Note: the PDK is modified. The flow below ran on IHP SG13G2 with a modified .lib file, in which the cells' delays, pin capacitances and power were randomly rescaled. The results are therefore not those of the original IHP SG13G2. The other PDK files (.lef, .gds, wire RC) are unchanged.

[config.mk]
export PLATFORM = ihp-sg13g2
export DESIGN_NAME = buffer_read_controller
export DESIGN_NICKNAME = d
export VERILOG_FILES = /design/src/rtl/domdup_pkg.sv /design/src/rtl/test_pattern_gen.sv /design/src/rtl/buffer_read_controller.sv
export SDC_FILE = /design/constraint.sdc
export NUM_CORES = 1
export LEC_CHECK = 0
export BUFFER_PORTS_ARGS = -buffer_cell sg13g2_buf_2
export CAP_MARGIN = 20
export CORE_ASPECT_RATIO = 0.8
export CORE_MARGIN = 25
export CORE_UTILIZATION = 30
export DETAILED_ROUTE_END_ITERATION = 16
export LIB_FILES = /design/modified/sg13g2_stdcell_typ_1p20V_25C.lib
export PLACE_DENSITY = 0.49
export SLEW_MARGIN = 15
export SYNTH_ARGS = -nofsm -noshare
export SYNTH_HDL_FRONTEND = slang
export SYNTH_HIERARCHICAL = 1
export SYNTH_SLANG_ARGS = --single-unit
[constraint.sdc]
create_clock -name readClock -period 4.02 [get_ports readClock]
set_clock_uncertainty 0.05 [all_clocks]
set_input_delay 0.201 -clock readClock [delete_from_list [all_inputs] [get_ports readClock]]
set_output_delay 0.201 -clock readClock [all_outputs]
set_load 0.01 [all_outputs]
[src/rtl/domdup_pkg.sv]
// ----------------------------------------------------------------------------
// domdup_pkg
// Shared definitions for the ping-pong buffer read path: read FSM state
// encoding, default burst length and datapath widths.
// ----------------------------------------------------------------------------
package domdup_pkg;

    // One full half-buffer per burst.
    localparam int unsigned BURST_WORDS_DEFAULT = 8192;

    localparam int unsigned WORD_CNT_W  = 14;
    localparam int unsigned BUF_DATA_W  = 10;
    localparam int unsigned HOST_DATA_W = 16;
    localparam int unsigned BURST_CNT_W = 16;

    typedef enum logic [1:0] {
        IDLE   = 2'd0,
        BURST  = 2'd1,
        DRAIN1 = 2'd2,
        DRAIN2 = 2'd3
    } rd_state_e;

endpackage : domdup_pkg

[src/rtl/test_pattern_gen.sv]
// ----------------------------------------------------------------------------
// test_pattern_gen
// Free-running 10-bit word counter that stands in for buffer data when the
// build defines TEST_PATTERN_EN. The module only exists in that build.
//
// Ports:
//   clk        buffer read clock, rising edge
//   rst_n      asynchronous active-low reset
//   advance_i  a word is being handed to the host this edge
//   clear_i    restart the sequence at 0 (wins over advance_i)
//   pattern_o  value for the word currently being handed over
// ----------------------------------------------------------------------------
`ifdef TEST_PATTERN_EN
module test_pattern_gen
    import domdup_pkg::*;
(
    input  logic                  clk,
    input  logic                  rst_n,
    input  logic                  advance_i,
    input  logic                  clear_i,
    output logic [BUF_DATA_W-1:0] pattern_o
);

    logic [BUF_DATA_W-1:0] pattern_q;
    logic [BUF_DATA_W-1:0] pattern_d;

    always_comb begin
        pattern_d = pattern_q;
        if (clear_i) begin
            pattern_d = '0;
        end else if (advance_i) begin
            // Natural wrap 1023 -> 0.
            pattern_d = pattern_q + 1'b1;
        end
    end

    always_ff @(posedge clk or negedge rst_n) begin
        if (!rst_n) begin
            pattern_q <= '0;
        end else begin
            pattern_q <= pattern_d;
        end
    end

    assign pattern_o = pattern_q;

endmodule : test_pattern_gen
`endif

[src/rtl/buffer_read_controller.sv]
// ----------------------------------------------------------------------------
// buffer_read_controller
// Reads one full half-buffer (BURST_WORDS words) out of the ping-pong buffer
// whenever the host enables capture and a half-buffer is ready, and forwards
// each word to the FX3 GPIF host interface. Reads are only issued when the
// host can take a word, so no back-pressure FIFO is needed: the two-cycle
// buffer-read/register pipeline always has room.
//
// Build option: define TEST_PATTERN_EN to replace buffer data with a 10-bit
// incrementing test pattern (sub-module test_pattern_gen).
//
// Ports:
//   readClock        sole clock, rising edge
//   nReset           asynchronous active-low reset
//   collectData      host capture enable
//   dataAvailable    a full half-buffer is readable
//   bufferOverflow   write-side overflow flag
//   bufferData       read data, valid one clock after isReading
//   hostReady        host can accept a word this cycle
//   isReading        buffer read request (combinational in BURST)
//   hostData         word to host, {6'b0, data}
//   hostDataValid    hostData qualifier, two clocks after isReading
//   endOfBurst       marks the final word of a burst
//   overflowLatched  sticky overflow indication
//   burstCount       completed bursts since collectData rose
// ----------------------------------------------------------------------------
module buffer_read_controller
    import domdup_pkg::*;
#(
    parameter int unsigned BURST_WORDS = BURST_WORDS_DEFAULT
)
(
    input  logic                   readClock,
    input  logic                   nReset,
    input  logic                   collectData,
    input  logic                   dataAvailable,
    input  logic                   bufferOverflow,
    input  logic [BUF_DATA_W-1:0]  bufferData,
    input  logic                   hostReady,
    output logic                   isReading,
    output logic [HOST_DATA_W-1:0] hostData,
    output logic                   hostDataValid,
    output logic                   endOfBurst,
    output logic                   overflowLatched,
    output logic [BURST_CNT_W-1:0] burstCount
);

    localparam logic [WORD_CNT_W-1:0] LAST_WORD = WORD_CNT_W'(BURST_WORDS - 1);

    rd_state_e               state_q,      state_d;
    logic [WORD_CNT_W-1:0]   word_cnt_q,   word_cnt_d;
    logic                    rd_q;          // read issued last cycle: bufferData valid now
    logic                    valid_q,      valid_d;
    logic [HOST_DATA_W-1:0]  data_q,       data_d;
    logic                    ovf_q,        ovf_d;
    logic [BURST_CNT_W-1:0]  burst_cnt_q,  burst_cnt_d;
    logic                    rd_req;
    logic [BUF_DATA_W-1:0]   word_src;

    // ------------------------------------------------------------------
    // Read FSM: next state, word counter and read request
    // ------------------------------------------------------------------
    always_comb begin
        // NOTE: every output of this block gets a default first, so no path
        // through the case leaves a signal unassigned and no latch is built.
        state_d    = state_q;
        word_cnt_d = word_cnt_q;
        rd_req     = 1'b0;

        unique case (state_q)
            IDLE: begin
                if (collectData && dataAvailable) begin
                    state_d = BURST;
                end
            end
            BURST: begin
                // collectData and dataAvailable are deliberately not looked
                // at here: a started burst always empties its half-buffer.
                rd_req = hostReady;
                if (hostReady) begin
                    if (word_cnt_q == LAST_WORD) begin
                        word_cnt_d = '0;
                        state_d    = DRAIN1;
                    end else begin
                        word_cnt_d = word_cnt_q + 1'b1;
                    end
                end
            end
            DRAIN1: state_d = DRAIN2;  // last word is in the buffer read stage
            DRAIN2: state_d = IDLE;    // last word is on hostData
            default: state_d = IDLE;
        endcase
    end

    // ------------------------------------------------------------------
    // Status and output datapath
    // ------------------------------------------------------------------
`ifdef TEST_PATTERN_EN
    test_pattern_gen u_test_pattern_gen (
        .clk       (readClock),
        .rst_n     (nReset),
        .advance_i (rd_q),
        .clear_i   (!collectData),
        .pattern_o (word_src)
    );
`else
    assign word_src = bufferData;
`endif

    always_comb begin
        valid_d = rd_q;
        data_d  = rd_q ? {{(HOST_DATA_W - BUF_DATA_W){1'b0}}, word_src} : data_q;

        // Set wins over clear so an overflow seen while capture is being
        // disabled is still reported for that cycle.
        if (bufferOverflow) begin
            ovf_d = 1'b1;
        end else if (!collectData) begin
            ovf_d = 1'b0;
        end else begin
            ovf_d = ovf_q;
        end

        if (!collectData) begin
            burst_cnt_d = '0;
        end else if (state_q == DRAIN2) begin
            burst_cnt_d = burst_cnt_q + 1'b1;
        end else begin
            burst_cnt_d = burst_cnt_q;
        end
    end

    // ------------------------------------------------------------------
    // State registers
    // ------------------------------------------------------------------
    always_ff @(posedge readClock or negedge nReset) begin
        // NOTE: the reset clears the whole pipeline, including rd_q, so a
        // word in flight at reset is dropped rather than delivered later.
        if (!nReset) begin
            state_q     <= IDLE;
            word_cnt_q  <= '0;
            rd_q        <= 1'b0;
            valid_q     <= 1'b0;
            data_q      <= '0;
            ovf_q       <= 1'b0;
            burst_cnt_q <= '0;
        end else begin
            // NOTE: non-blocking assignments here, so every register samples
            // the values from before this edge regardless of statement order.
            state_q     <= state_d;
            word_cnt_q  <= word_cnt_d;
            rd_q        <= rd_req;
            valid_q     <= valid_d;
            data_q      <= data_d;
            ovf_q       <= ovf_d;
            burst_cnt_q <= burst_cnt_d;
        end
    end

    assign isReading       = rd_req;
    assign hostData        = data_q;
    assign hostDataValid   = valid_q;
    assign endOfBurst      = (state_q == DRAIN2);
    assign overflowLatched = ovf_q;
    assign burstCount      = burst_cnt_q;

endmodule : buffer_read_controller

[ihp-sg13g2_excerpts/config.mk]
# Some lines of ihp-sg13g2/config.mk
# A value set with ?= is a default, which the design's own settings replace.
export DONT_USE_CELLS += \
sg13g2_lgcp_1 \
sg13g2_sighold \
sg13g2_slgcp_1 \
sg13g2_dfrbp_2
export IO_PLACER_V ?= Metal2
export IO_PLACER_H ?= Metal3
export MIN_ROUTING_LAYER    ?= Metal2
export MAX_ROUTING_LAYER    ?= Metal5
[ihp-sg13g2_excerpts/tech.lef]
# Some lines of ihp-sg13g2/lef/sg13g2_tech.lef
LAYER Metal1
  TYPE ROUTING ;
  DIRECTION HORIZONTAL ;
  PITCH 0.42 ;
  WIDTH 0.16 ;
END Metal1
LAYER Metal2
  TYPE ROUTING ;
  DIRECTION VERTICAL ;
  PITCH 0.48 ;
  WIDTH 0.20 ;
END Metal2
LAYER Metal3
  TYPE ROUTING ;
  DIRECTION HORIZONTAL ;
  PITCH 0.42 ;
  WIDTH 0.20 ;
END Metal3
LAYER Metal4
  TYPE ROUTING ;
  DIRECTION VERTICAL ;
  PITCH 0.48 ;
  WIDTH 0.20 ;
END Metal4
LAYER Metal5
  TYPE ROUTING ;
  DIRECTION HORIZONTAL ;
  PITCH 0.42 ;
  WIDTH 0.20 ;
END Metal5
# Some lines of ihp-sg13g2/lef/sg13g2_stdcell.lef
SITE CoreSite
  CLASS CORE ;
  SIZE 0.48 BY 3.78 ;
END CoreSite
[ihp-sg13g2_excerpts/setRC.tcl]
# Some lines of ihp-sg13g2/setRC.tcl
# kohm/um and pF/um, for estimates until the routed wires are extracted.
set_layer_rc -layer Metal2 -resistance 2.53519E-03 -capacitance 1.69121E-04
set_layer_rc -layer Metal3 -resistance 1.54329E-03 -capacitance 1.82832E-04
set_layer_rc -layer Metal4 -resistance 6.31424E-04 -capacitance 1.66454E-04
set_layer_rc -layer Metal5 -resistance 6.84051E-04 -capacitance 8.57431E-05
set_wire_rc -signal -resistance 2.07259E-03 -capacitance 1.73072E-04
set_wire_rc -clock -resistance 2.48603E-03 -capacitance 1.44812E-04
[ihp-sg13g2_excerpts/modified/cells.lib]
/* modified .lib (not the original values) */
/* An excerpt, not the whole library; the values are the modified ones that the flow read. It holds,
   for a selection of cell families, the type with the most instances after synthesis (run 1). Some
   cells of the worst setup path after synthesis (run 1) are included. Some of that path's arcs have
   their delay table, with only the index points near the path's slews and loads. Of an arc's
   conditions, only those that set its delay on the path are kept. The other tables are samples, cut
   to their first index points. Other cells, attributes and tables are omitted. */
/* /design/modified/sg13g2_stdcell_typ_1p20V_25C.lib (modified) */
library (sg13g2_stdcell_typ_1p20V_25C) {
  delay_model : table_lookup;
  capacitive_load_unit (1,pf);
  leakage_power_unit : "1pW";
  time_unit : "1ns";
  voltage_unit : "1V";
  input_threshold_pct_fall : 50;
  input_threshold_pct_rise : 50;
  nom_voltage : 1.2;
  output_threshold_pct_fall : 50;
  output_threshold_pct_rise : 50;
  slew_lower_threshold_pct_fall : 20;
  slew_lower_threshold_pct_rise : 20;
  slew_upper_threshold_pct_fall : 80;
  slew_upper_threshold_pct_rise : 80;
  power_lut_template (POWER_7x7ds1) {
    variable_1 : input_transition_time;
    variable_2 : total_output_net_capacitance;
  }
  lu_table_template (TIMING_DELAY_7x7ds1) {
    variable_1 : input_net_transition;
    variable_2 : total_output_net_capacitance;
  }
  power_lut_template (passive_POWER_7x1ds1) {
    variable_1 : input_transition_time;
  }
  cell (sg13g2_a21o_1) {
    area : 12.7008;
    cell_leakage_power : 443.229;
    pin (X) {
      direction : "output";
      function : "((A1*A2)+B1)";
      max_capacitance : 0.3;
      timing () {
        related_pin : "A1";
        timing_sense : positive_unate;
        timing_type : combinational;
        cell_rise (TIMING_DELAY_7x7ds1) {
          index_1 ("0.0186, 0.0966");
          index_2 ("0.001, 0.0234");
          values ( \
            "0.112268, 0.210529", \
            "0.162134, 0.260568" \
          );
        }
      }
    }
    pin (A1) {
      direction : "input";
      capacitance : 0.00225559;
    }
    pin (A2) {
      direction : "input";
      capacitance : 0.00233009;
    }
    pin (B1) {
      direction : "input";
      capacitance : 0.00218425;
    }
  }
  cell (sg13g2_and2_1) {
    area : 9.072;
    cell_leakage_power : 184.397;
    pin (X) {
      direction : "output";
      function : "(A*B)";
      max_capacitance : 0.3;
      timing () {
        related_pin : "A";
        timing_sense : positive_unate;
        timing_type : combinational;
        cell_rise (TIMING_DELAY_7x7ds1) {
          index_1 ("0.0186, 0.0966");
          index_2 ("0.001, 0.0234");
          values ( \
            "0.0735902, 0.149941", \
            "0.109321, 0.186752" \
          );
        }
      }
    }
    pin (A) {
      direction : "input";
      capacitance : 0.00213575;
    }
    pin (B) {
      direction : "input";
      capacitance : 0.00213034;
    }
  }
  cell (sg13g2_buf_1) {
    area : 7.2576;
    cell_leakage_power : 248.213;
    pin (X) {
      direction : "output";
      function : "A";
      max_capacitance : 0.3;
    }
    pin (A) {
      direction : "input";
      capacitance : 0.00242183;
    }
  }
  cell (sg13g2_buf_2) {
    area : 9.072;
    pin (X) {
      direction : "output";
      function : "A";
      max_capacitance : 0.6;
      timing () {
        related_pin : "A";
        timing_sense : positive_unate;
        timing_type : combinational;
        cell_rise (TIMING_DELAY_7x7ds1) {
          index_1 ("0.174, 0.3294, 0.6408");
          index_2 ("0.001, 0.0468");
          values ( \
            "0.201323, 0.325634", \
            "0.261274, 0.392816", \
            "0.343602, 0.492051" \
          );
        }
      }
    }
    pin (A) {
      direction : "input";
      capacitance : 0.00280261;
    }
  }
  cell (sg13g2_dfrbpq_1) {
    area : 48.9888;
    cell_leakage_power : 1102.71;
    pin (Q) {
      direction : "output";
      function : "IQ";
      max_capacitance : 0.3;
      timing () {
        related_pin : "CLK";
        timing_sense : non_unate;
        timing_type : rising_edge;
        cell_rise (TIMING_DELAY_7x7ds1) {
          index_1 ("0.0186, 0.0966");
          index_2 ("0.001, 0.0234, 0.039");
          values ( \
            "0.178196, 0.252574, 0.301954", \
            "0.221027, 0.29606, 0.345573" \
          );
        }
      }
    }
    pin (CLK) {
      direction : "input";
      capacitance : 0.00282507;
      internal_power () {
        rise_power (passive_POWER_7x1ds1) {
          index_1 ("0.0186, 0.0966");
          values ( \
            "0.00983165, 0.00948784" \
          );
        }
      }
    }
    pin (D) {
      direction : "input";
      capacitance : 0.00144801;
    }
    pin (RESET_B) {
      direction : "input";
      capacitance : 0.00518839;
    }
    ff (IQ,IQN) {
      clear : "RESET_B'";
      clocked_on : "CLK";
      next_state : "D";
    }
  }
  cell (sg13g2_inv_1) {
    area : 5.4432;
    cell_leakage_power : 98.915;
    pin (Y) {
      direction : "output";
      function : "!(A)";
      max_capacitance : 0.3;
      timing () {
        related_pin : "A";
        timing_sense : negative_unate;
        timing_type : combinational;
        cell_rise (TIMING_DELAY_7x7ds1) {
          index_1 ("0.0186, 0.0966");
          index_2 ("0.001, 0.0234, 0.039");
          values ( \
            "0.0240607, 0.0993294, 0.14992", \
            "0.0466051, 0.149033, 0.20164" \
          );
        }
      }
    }
    pin (A) {
      direction : "input";
      capacitance : 0.00209324;
    }
  }
  cell (sg13g2_mux2_1) {
    area : 18.144;
    cell_leakage_power : 709.456;
    pin (X) {
      direction : "output";
      function : "(!S*A0)+(S*A1)";
      max_capacitance : 0.3;
      timing () {
        related_pin : "A0";
        timing_sense : positive_unate;
        timing_type : combinational;
        cell_rise (TIMING_DELAY_7x7ds1) {
          index_1 ("0.0186, 0.0966, 0.174");
          index_2 ("0.001, 0.0234");
          values ( \
            "0.120532, 0.228273", \
            "0.174713, 0.282962", \
            "0.211583, 0.321194" \
          );
        }
      }
      internal_power () {
        related_pin : "S";
        rise_power (POWER_7x7ds1) {
          index_1 ("0.0186, 0.0966, 0.174");
          index_2 ("0.001, 0.0234");
          values ( \
            "0.00526453, 0.00548527", \
            "0.00521155, 0.0054211", \
            "0.00519345, 0.00536194" \
          );
        }
      }
    }
    pin (A0) {
      direction : "input";
      capacitance : 0.00205761;
    }
    pin (A1) {
      direction : "input";
      capacitance : 0.00213461;
    }
    pin (S) {
      direction : "input";
      capacitance : 0.00373723;
    }
  }
  cell (sg13g2_nand2_1) {
    area : 7.2576;
    cell_leakage_power : 172.241;
    pin (Y) {
      direction : "output";
      function : "!(A*B)";
      max_capacitance : 0.3;
    }
    pin (A) {
      direction : "input";
      capacitance : 0.00305909;
    }
    pin (B) {
      direction : "input";
      capacitance : 0.00315681;
    }
  }
  cell (sg13g2_nand4_1) {
    area : 10.8864;
    pin (Y) {
      direction : "output";
      function : "!(A*B*C*D)";
      max_capacitance : 0.3;
      timing () {
        related_pin : "C";
        timing_sense : negative_unate;
        timing_type : combinational;
        cell_fall (TIMING_DELAY_7x7ds1) {
          index_1 ("0.0966, 0.174, 0.3294");
          index_2 ("0.001, 0.0234");
          values ( \
            "0.133147, 0.36462", \
            "0.155909, 0.397726", \
            "0.189531, 0.457189" \
          );
        }
      }
    }
    pin (A) {
      direction : "input";
      capacitance : 0.00304329;
    }
    pin (B) {
      direction : "input";
      capacitance : 0.00319096;
    }
    pin (C) {
      direction : "input";
      capacitance : 0.00321081;
    }
    pin (D) {
      direction : "input";
      capacitance : 0.0031793;
    }
  }
  cell (sg13g2_nor4_1) {
    area : 10.8864;
    cell_leakage_power : 275.343;
    pin (Y) {
      direction : "output";
      function : "!(A+B+C+D)";
      max_capacitance : 0.3;
    }
    pin (A) {
      direction : "input";
      capacitance : 0.00206086;
    }
    pin (B) {
      direction : "input";
      capacitance : 0.00207207;
    }
    pin (C) {
      direction : "input";
      capacitance : 0.00205091;
    }
    pin (D) {
      direction : "input";
      capacitance : 0.00195449;
    }
  }
  cell (sg13g2_nor4_2) {
    area : 21.7728;
    pin (Y) {
      direction : "output";
      function : "!(A+B+C+D)";
      max_capacitance : 0.6;
      timing () {
        related_pin : "A";
        timing_sense : negative_unate;
        timing_type : combinational;
        cell_rise (TIMING_DELAY_7x7ds1) {
          index_1 ("0.174, 0.3294");
          index_2 ("0.001, 0.0468");
          values ( \
            "0.29283, 0.824459", \
            "0.33604, 0.89001" \
          );
        }
      }
    }
    pin (A) {
      direction : "input";
      capacitance : 0.00397363;
    }
    pin (B) {
      direction : "input";
      capacitance : 0.00394484;
    }
    pin (C) {
      direction : "input";
      capacitance : 0.00391372;
    }
    pin (D) {
      direction : "input";
      capacitance : 0.00381844;
    }
  }
  cell (sg13g2_o21ai_1) {
    area : 9.072;
    cell_leakage_power : 231.751;
    pin (Y) {
      direction : "output";
      function : "!((A1+A2)*B1)";
      max_capacitance : 0.3;
      timing () {
        related_pin : "A1";
        timing_sense : negative_unate;
        timing_type : combinational;
        cell_rise (TIMING_DELAY_7x7ds1) {
          index_1 ("0.0186, 0.0966");
          index_2 ("0.001, 0.0234, 0.039");
          values ( \
            "0.0989254, 0.330968, 0.489856", \
            "0.141115, 0.378927, 0.538235" \
          );
        }
      }
    }
    pin (A1) {
      direction : "input";
      capacitance : 0.00246123;
    }
    pin (A2) {
      direction : "input";
      capacitance : 0.00243864;
    }
    pin (B1) {
      direction : "input";
      capacitance : 0.00234303;
    }
  }
  cell (sg13g2_tielo) {
    area : 7.2576;
    cell_leakage_power : 127.844;
    pin (L_LO) {
      direction : "output";
      function : "0";
    }
  }
  cell (sg13g2_xnor2_1) {
    area : 14.5152;
    cell_leakage_power : 305.784;
    pin (Y) {
      direction : "output";
      function : "!(A^B)";
      max_capacitance : 0.3;
      timing () {
        related_pin : "B";
        timing_sense : positive_unate;
        timing_type : combinational;
        when : "A";
        cell_fall (TIMING_DELAY_7x7ds1) {
          index_1 ("0.0966, 0.174, 0.3294");
          index_2 ("0.001, 0.0234, 0.039");
          values ( \
            "0.152818, 0.290503, 0.384351", \
            "0.18338, 0.322765, 0.41658", \
            "0.227196, 0.370461, 0.464036" \
          );
        }
      }
      internal_power () {
        related_pin : "B";
        rise_power (POWER_7x7ds1) {
          index_1 ("0.0186, 0.0966");
          index_2 ("0.001, 0.0234, 0.039");
          values ( \
            "0.00763647, 0.00760474, 0.00743148", \
            "0.00731277, 0.00746412, 0.00742734" \
          );
        }
      }
    }
    pin (A) {
      direction : "input";
      capacitance : 0.0047223;
    }
    pin (B) {
      direction : "input";
      capacitance : 0.00427418;
    }
  }
}
Results with the modified .lib:
The excerpt's cells in the synthesized netlist (run 1).
Cells by type: dfrbpq_1 (number 45, total area 2204.5 µm²); and2_1 (number 18, total area 163.3 µm²); xnor2_1 (number 16, total area 232.2 µm²); nand2_1 (number 13, total area 94.3 µm²); mux2_1 (number 10, total area 181.4 µm²); buf_1 (number 10, total area 72.6 µm²); nand4_1 (number 9, total area 98.0 µm²); nor4_1 (number 6, total area 65.3 µm²); inv_1 (number 5, total area 27.2 µm²); a21o_1 (number 3, total area 38.1 µm²); nor4_2 (number 2, total area 43.5 µm²); buf_2 (number 1, total area 9.1 µm²); o21ai_1 (number 1, total area 9.1 µm²); tielo (number 1, total area 7.3 µm²); types not in the excerpt (10) (number 33, total area 370.1 µm²); all cells (number 173, total area 3616.1 µm²).

Cell delays on the worst setup path before layout (run 1). Ideal clock, no wire load.

Path kind: register to register. Launch clock arrival: 0.0000 ns.

Arcs: dfrbpq_1 (arc CLK -> Q, edge in and out rise -> rise, slew at the input 0.0000 ns, load 0.0175 pF, cell delay 0.2227 ns); nand3b_1 (arc B -> Y, edge in and out rise -> fall, slew at the input 0.0918 ns, load 0.0146 pF, cell delay 0.2119 ns); nor4_2 (arc A -> Y, edge in and out fall -> rise, slew at the input 0.1883 ns, load 0.0028 pF, cell delay 0.3184 ns); buf_2 (arc A -> X, edge in and out rise -> rise, slew at the input 0.1869 ns, load 0.0278 pF, cell delay 0.2795 ns); nand4_1 (arc C -> Y, edge in and out rise -> fall, slew at the input 0.1225 ns, load 0.0043 pF, cell delay 0.1749 ns); xnor2_1 (arc B -> Y, edge in and out fall -> fall, slew at the input 0.1250 ns, load 0.0015 pF, cell delay 0.1669 ns).

Arrival time: 1.3743 ns. Required time: 3.8237 ns. Setup slack: 2.4494 ns.

Results with the modified .lib:
==> results.txt, run 1 <==
Max stage delay cell, worst path = nor4_2
Clock slew at reported path FFs = 80 ps
Seq pwr share = 69.4%
Largest net degree at the start of global routing = 9
Vias in the first global route = 1525
Num Clock Sinks = 45
# nets final = 264
Peak supply drop = 1530 µV
Ant diodes = 0
Crit-path max cell delay = 400 ps
Grt ovf = 0
Placeable Area = 0.0115 mm²
Post-synthesis compound-gate area fraction = 2.06%
Crit path buffers/inverters = 1
Post-synth top area share = 61.0%
Routed Antenna Nets = 0
Worst Max-Slew Pin Slew = 420 ps
Die Wd = 173 µm
Final number of hold-violating endpoints = 0
Count leader, synth = dfrbpq_1
Fillers = 725
Top sig layer = Metal3
Vias = 1400
CP top delay family = simple AND/OR/NAND/NOR gates
Critical path, cell by cell = nand3b_1, nor4_2, buf_1, nand4_1, xnor2_1
WL Metal2 = 3.12 mm
Initial DRC count = 42
CTS tree = built
Maxcap violations = 0
Core Rows = 25
CP Capture Type = flip-flop
FF/Latch Area = 0.00220 mm²
Post-synthesis cell area = 0.00362 mm²
Post-synthesis simple-gate area fraction = 17.9%
Yosys reg bits = 45
Pins over their fanout limit = 0
Setup Crit Path Kind = reg2reg
Final wirelength = 6.52 mm
Hold WS = 65.2 ps
Postcts setup bufs = 0
Vias per cell = 5.62
Synth area leader = dfrbpq_1
Metal4 wire length = 0 µm
DP HPWL = 4.85 mm
Critical Path Start Type = flip-flop
Worst Hold Class = in2reg
Worst-Skew Late Latency = 450 ps
Synth Area per Inst = 20.9 µm²
Post-Syn Instances = 173
Drt first pass iters = 4
Post-route DRC = 0
Fmax = 0.519 GHz
Final instance area = 0.00443 mm²
CTS root buffer = buf_4
Post-synthesis mux area share = 5.02%
Top cells by area, synth = dfrbpq_1, xnor2_1, mux2_1, and2_1, xor2_1
Cts bufs inserted = 9
Finished Layout Cells = 249
Bufs on Longest Clock Path = 2
Die footprint = 0.0256 mm²
CP required = 4290 ps
Area grow syn2layout = 22.4%
Combinational power share = 7.5%
Top FF cell, synth = dfrbpq_1
Power density over cell area = 194 mW/mm²
Tapcells inserted = 0
Final setup violating endpoints = 0
Final period util = 47.9%
Fraction of layout cells with a size suffix above 1 = 23.7%
Sw Ratio = 17.6%
RSZ-0062 raised after global routing = no
Count of pins over their slew limit = 0
Post-synthesis xor/xnor area fraction = 10.8%
Largest family of logic cells by synthesized area = simple AND/OR/NAND/NOR gates
Placer Congestion = 0.503
Starting Density = 31.4%
Die height = 148 µm
LEAKAGE = 1030 nW
Port bufs = 45
Minimum clock period = 1930 ps
Finished Core Util = 38.4%
Post-DP Area = 0.00407 mm²
Rel. slew slack = 83.3%
Cells after DPL = 225
Post-synthesis sequential area ratio = 61.0%
Metal3 routed WL = 3.40 mm
Clock network power share = 23.0%
Crit Path Max Fanout = 8
Io pins = 52
Unique masters post-synth = 24
Routed len/inst = 26.2 µm
H-tree levels = 3
Post-route setup TNS = 0 ps
Commonest cells in the netlist = dfrbpq_1, and2_1, xnor2_1, nand2_1, xor2_1
Multi-input logic area = 0.00130 mm²
First-pass GRT wire length = 9.95 mm
P_sw = 151 µW
GRT Util Overall = 3.60%
Critical Path AT = 2190 ps
Internal power = 705 µW
Initial antenna violation count = 0
Status = completed
Yosys warns = 3
==> stage by stage <==
stage,worst slack [ps],power (mW)
global placement,2160,0.665
CTS,2060,0.862
detailed placement,2080,0.665
floorplan,2450,0.636
global route,1880,0.892
finish,2090,0.857
==> final cells by class <==
cell class / instances / share of cell area [%]
sequential: 45 / 49.8
multi-input combinational: 111 / 29.3
timing repair buffer: 70 / 15.8
clock buffer: 12 / 3.57
tie: 6 / 0.984
inverter: 5 / 0.615
==> state kept, by name, indices dropped and copies added (netlist names) <==
| signal | flops |
|---|---|
| hostData | 10 |
| hostDataValid | 1 |
| burstCount | 16 |
| overflowLatched | 1 |
| word_cnt_q | 14 |
| state_q | 2 |
| rd_q | 1 |
==> cells by family after synthesis <==
group / Yosys count
and+or+nand+nor: 67
DFF: 45
xor gates and xnor gates: 27
buffers and inverters: 16
muxes: 10
AOI/OAI and AO/OA: 7
other: 1
==> worst register-to-register path, stage by stage (launching register included) <==
cell	delay, ps
dfrbpq_1	300
nand3b_1	270
nor4_2	400
buf_1	380
nand4_1	230
xnor2_1	180
==> metal layers <==
layer | up-vias | global-route usage [%]
Metal1 | 765 | -
Metal2 | 635 | 7.45
Metal3 | 0 | 6.95
Metal4 | 0 | 0
Metal5 | - | 0
==> power groups by stage <==
stage | Sequential, mW | Clock (mW) | Combinational (mW)
after global placement | 0.607 | 0 | 0.0582
after CTS | 0.595 | 0.202 | 0.0650
after floorplan | 0.606 | 0 | 0.0298
after detailed placement | 0.607 | 0 | 0.0582
after global routing | 0.597 | 0.221 | 0.0738
final | 0.595 | 0.197 | 0.0644
==> path summary, 6_finish.rpt <==
path,startpoint,endpoint,slack [ps],cells past startpoint
min,dataAvailable,state_q[0],70,4
max reg2reg,state_q[0],word_cnt_q[11],2090,5
max,state_q[0],word_cnt_q[11],2090,5
min in group asynchronous,nReset,state_q[1],80,1
max in group asynchronous,nReset,burstCount[9],2790,3
min reg2reg,word_cnt_q[13],word_cnt_q[13],270,2
==> cells in the final DEF (no fill, tap or decap), types with 2 or more instances in the layout <==
cell / Yosys / layout
a21o_1: 3 / 3
mux2_1: 10 / 10
and2_1: 18 / 18
a21oi_1: 3 / 3
buf_2: 1 / 48
dlygate4sd3_1: 0 / 12
buf_1: 10 / 13
tielo: 1 / 6
nand4_1: 9 / 9
dfrbpq_1: 45 / 45
nor3_1: 4 / 4
nor2_1: 3 / 3
nor4_2: 2 / 2
nand3_1: 6 / 6
nand3b_1: 2 / 2
nor4_1: 6 / 6
inv_1: 5 / 5
buf_4: 0 / 9
nand2_1: 13 / 13
xor2_1: 11 / 11
xnor2_1: 16 / 16
==> what timing repair did <==
action | in CTS | in global routing
hold buffers | 11 | 1
resized for setup | 0 | 0
endpoints found under the hold margin | 13 | 1
(Power assumes the default switching activity.)
==> run 2: changes to the inputs <==
--- a/config.mk
+++ b/config.mk
@@ -5,6 +5,7 @@
 export SDC_FILE = /design/constraint.sdc
 export NUM_CORES = 1
 export LEC_CHECK = 0
+export ABC_AREA = 1
 export BUFFER_PORTS_ARGS = -buffer_cell sg13g2_buf_2
 export CAP_MARGIN = 20
 export CORE_ASPECT_RATIO = 0.8
==> constraint.sdc (replaced) <==
create_clock -name readClock -period 1.9 [get_ports readClock]
set_clock_uncertainty 0.05 [all_clocks]
set_input_delay 0.095 -clock readClock [delete_from_list [all_inputs] [get_ports readClock]]
set_output_delay 0.095 -clock readClock [all_outputs]
set_load 0.01 [all_outputs]
Results with the modified .lib:
==> run 2 against run 1 <==
Effect of this change:
- the flow now finishes with violations (negative setup slack)
- global-route usage rose by 0.20 points
- critical path depth rose by 3
- hold slack got worse by 18 ps
- clock power rose by 110%
- design area rose by 4.1%
- synthesized cell count rose by 12%
- sequential share of layout area fell by 1.8 points
==> results.txt, run 2 <==
Status = complete, but fails checks
Failing checks = negative setup slack
WL Metal2 = 3.70 mm (+18%)
Vias in the first global route = 1649 (+8.1%)
Top FF cell, synth = dfrbpq_1
Die Wd = 172 µm (-0.39%)
Final setup violating endpoints = 1 (+1)
CTS tree = built
Final period util = 100%
Yosys warns = 3 (unchanged)
RSZ-0062 raised after global routing = yes
Placeable Area = 0.0115 mm² (-0.39%)
Final instance area = 0.00461 mm² (+4.1%)
H-tree levels = 3 (unchanged)
Initial DRC count = 65 (+55%)
Most frequent cells in the layout = buf_2, dfrbpq_1, inv_1, buf_1, nand3_1
GRT Util Overall = 3.80% (+0.20 points)
Synth area leader = dfrbpq_1
Min-delay src = collectData
Commonest non-fill, non-tap cell in the layout = buf_2
Core Rows = 25 (unchanged)
Routed Antenna Nets = 0 (unchanged)
Grt ovf = 0 (unchanged)
Fmax = 0.526 GHz
Max reg flops = 16 (unchanged)
Minimum clock period = 1900 ps
Num Clock Sinks = 45 (unchanged)
Commonest cells in the netlist = dfrbpq_1, inv_1, nand3_1, nand2_1
Initial antenna violation count = 0 (unchanged)
Worst Max-Slew Pin Slew = 392 ps (-27.7 ps)
R2R setup slack = 20 ps (-2070 ps)
Worst R2R Start = burstCount[1]
Io pins = 52 (unchanged)
Die footprint = 0.0254 mm² (-0.76%)
# nets final = 308 (+17%)
Pins over their fanout limit = 0 (unchanged)
Peak supply drop = 6460 µV (+320%)
Routed len/inst = 23.6 µm (-10%)
Yosys reg bits = 45 (unchanged)
Drt first pass iters = 4 (unchanged)
Fraction of layout cells with a size suffix above 1 = 26.3% (+2.6 points)
Post-DP Area = 0.00411 mm² (+0.94%)
Power density over cell area = 495 mW/mm² (+160%)
Metal4 wire length = 64 µm (+64 µm)
Top cells by area, synth = dfrbpq_1, nand3_1, inv_1, mux2_1, xnor2_1
DP HPWL = 5.16 mm (+6.5%)
Tapcells inserted = 0 (unchanged)
Count leader, synth = dfrbpq_1
Post-synthesis sequential area ratio = 61.6% (+0.68 points)
Post-synthesis cell area = 0.00358 mm² (-1.1%)
CTS root buffer = buf_4
Critical Path AT = 1760 ps (-430 ps)
PnR worst setup slack = -0.481 ps (-2090 ps)
Synth Area per Inst = 18.5 µm² (-11%)
Worst Hold Class = in2reg
Fillers = 717 (-1.1%)
Post-synth top area share = 61.6% (+0.68 points)
Die height = 148 µm (-0.37%)
First-pass GRT wire length = 10.5 mm (+6.0%)
Clock slew at reported path FFs = 80 ps (about the same)
Worst Setup SP = burstCount[1]
Port bufs = 45 (unchanged)
Post-route DRC = 0 (unchanged)
Worst-Skew Late Latency = 440 ps (about the same)
Final wirelength = 6.90 mm (+5.9%)
Finished Layout Cells = 293 (+18%)
Rel. slew slack = 84.4% (+1.1 points)
Largest net degree at the start of global routing = 9 (unchanged)
Final number of hold-violating endpoints = 0 (unchanged)
Cts bufs inserted = 9 (unchanged)
Vias = 1550 (+11%)
Post-Syn Instances = 193 (+12%)
Area grow syn2layout = 28.9%
Unique masters post-synth = 24 (unchanged)
CP Capture Type = output port
CP required = 1750 ps (-2540 ps)
Setup Crit Path Kind = reg2out
Bufs on Longest Clock Path = 2 (unchanged)
Count of pins over their slew limit = 0 (unchanged)
Starting Density = 31.2% (-0.22 points)
Placer Congestion = 0.492 (-2.2%)
LEAKAGE = 1000 nW (-2.5%)
Maxcap violations = 0 (unchanged)
Cells after DPL = 253 (+12%)
Metal3 routed WL = 3.14 mm (-7.6%)
Vias per cell = 5.29 (-5.9%)
Ant diodes = 0 (unchanged)
Crit Path Max Fanout = 4 (-4)
Critical Path Start Type = flip-flop
run 2: final cells by class:
| class | count | area (µm²) | share of cell area (%) |
|---|---|---|---|
| Inverter | 38 | 214 | 4.65 |
| Multi-Input combinational cell | 101 | 1100 | 23.8 |
| Clock buffer | 12 | 158 | 3.43 |
| Tie cell | 6 | 43.5 | 0.945 |
| Timing Repair Buffer | 91 | 882 | 19.1 |
| Sequential cell | 45 | 2210 | 48.0 |
run 2: critical path, cell delays in order (launching register included):
cell and delay, ps:
dfrbpq_2 260, buf_1 140, buf_1 140, buf_1 120
buf_1 120, buf_1 140, buf_1 130, buf_1 120
buf_2 150
run 2: power by group:
part	switching [mW]	total [mW]	internal (mW)
clock network	0.208	0.405	0.196
logic	0.204	0.415	0.211
registers	0.0744	1.46	1.39
run 2: worst paths after layout:
| kind | end | cells after the start |
|---|---|---|
| min in group asynchronous | hostData[5] | 2 |
| worst max-delay path | burstCount[1] | 8 |
| worst max register to register | burstCount[15] | 13 |
| worst min-delay path | burstCount[7] | 4 |
| max in group asynchronous | burstCount[5] | 4 |
| worst min register to register | word_cnt_q[13] | 2 |
run 2: through the flow:
step	worst slack, ps	power, mW	hold WS (ps)	utilization [%]	TNS [ps]
2_1_floorplan	39.4	1.66	156	-	0
3_3_place_gp	88.5	1.86	257	35.8	0
3_5_place_dp	32.8	1.86	258	35.8	0
4_1_cts	13.4	2.28	35.3	39.1	0
5_1_grt	-169	2.41	34.4	40.2	-752
6_report	-0.481	2.28	46.7	40.2	-0.481
run 2: cell families (layout without fill, tap and decap cells):
kind of cell,after synthesis,in the layout,share of synthesized area (%)
simple gates,68,68,17.4
buf+inv,46,141,7.66
flops,45,45,61.6
xor+xnor,13,13,5.28
compound gates,10,10,2.74
mux,10,10,5.07
other cells,1,6,0.203
run 2: routing by layer:
layer	up-vias	part of all wire, %	global-route usage [%]
Metal1	837	-	-
Metal3	17	45	6.22
Metal5	-	0	0
Metal4	0	0.93	0.0705
Metal2	696	54	9.22
run 2: repair_timing:
action	in CTS	in global routing
resized for setup	0	8
endpoints found under the setup margin	0	10
hold buffers	13	0
hold endpoints to repair	17	0
setup buffers	0	15
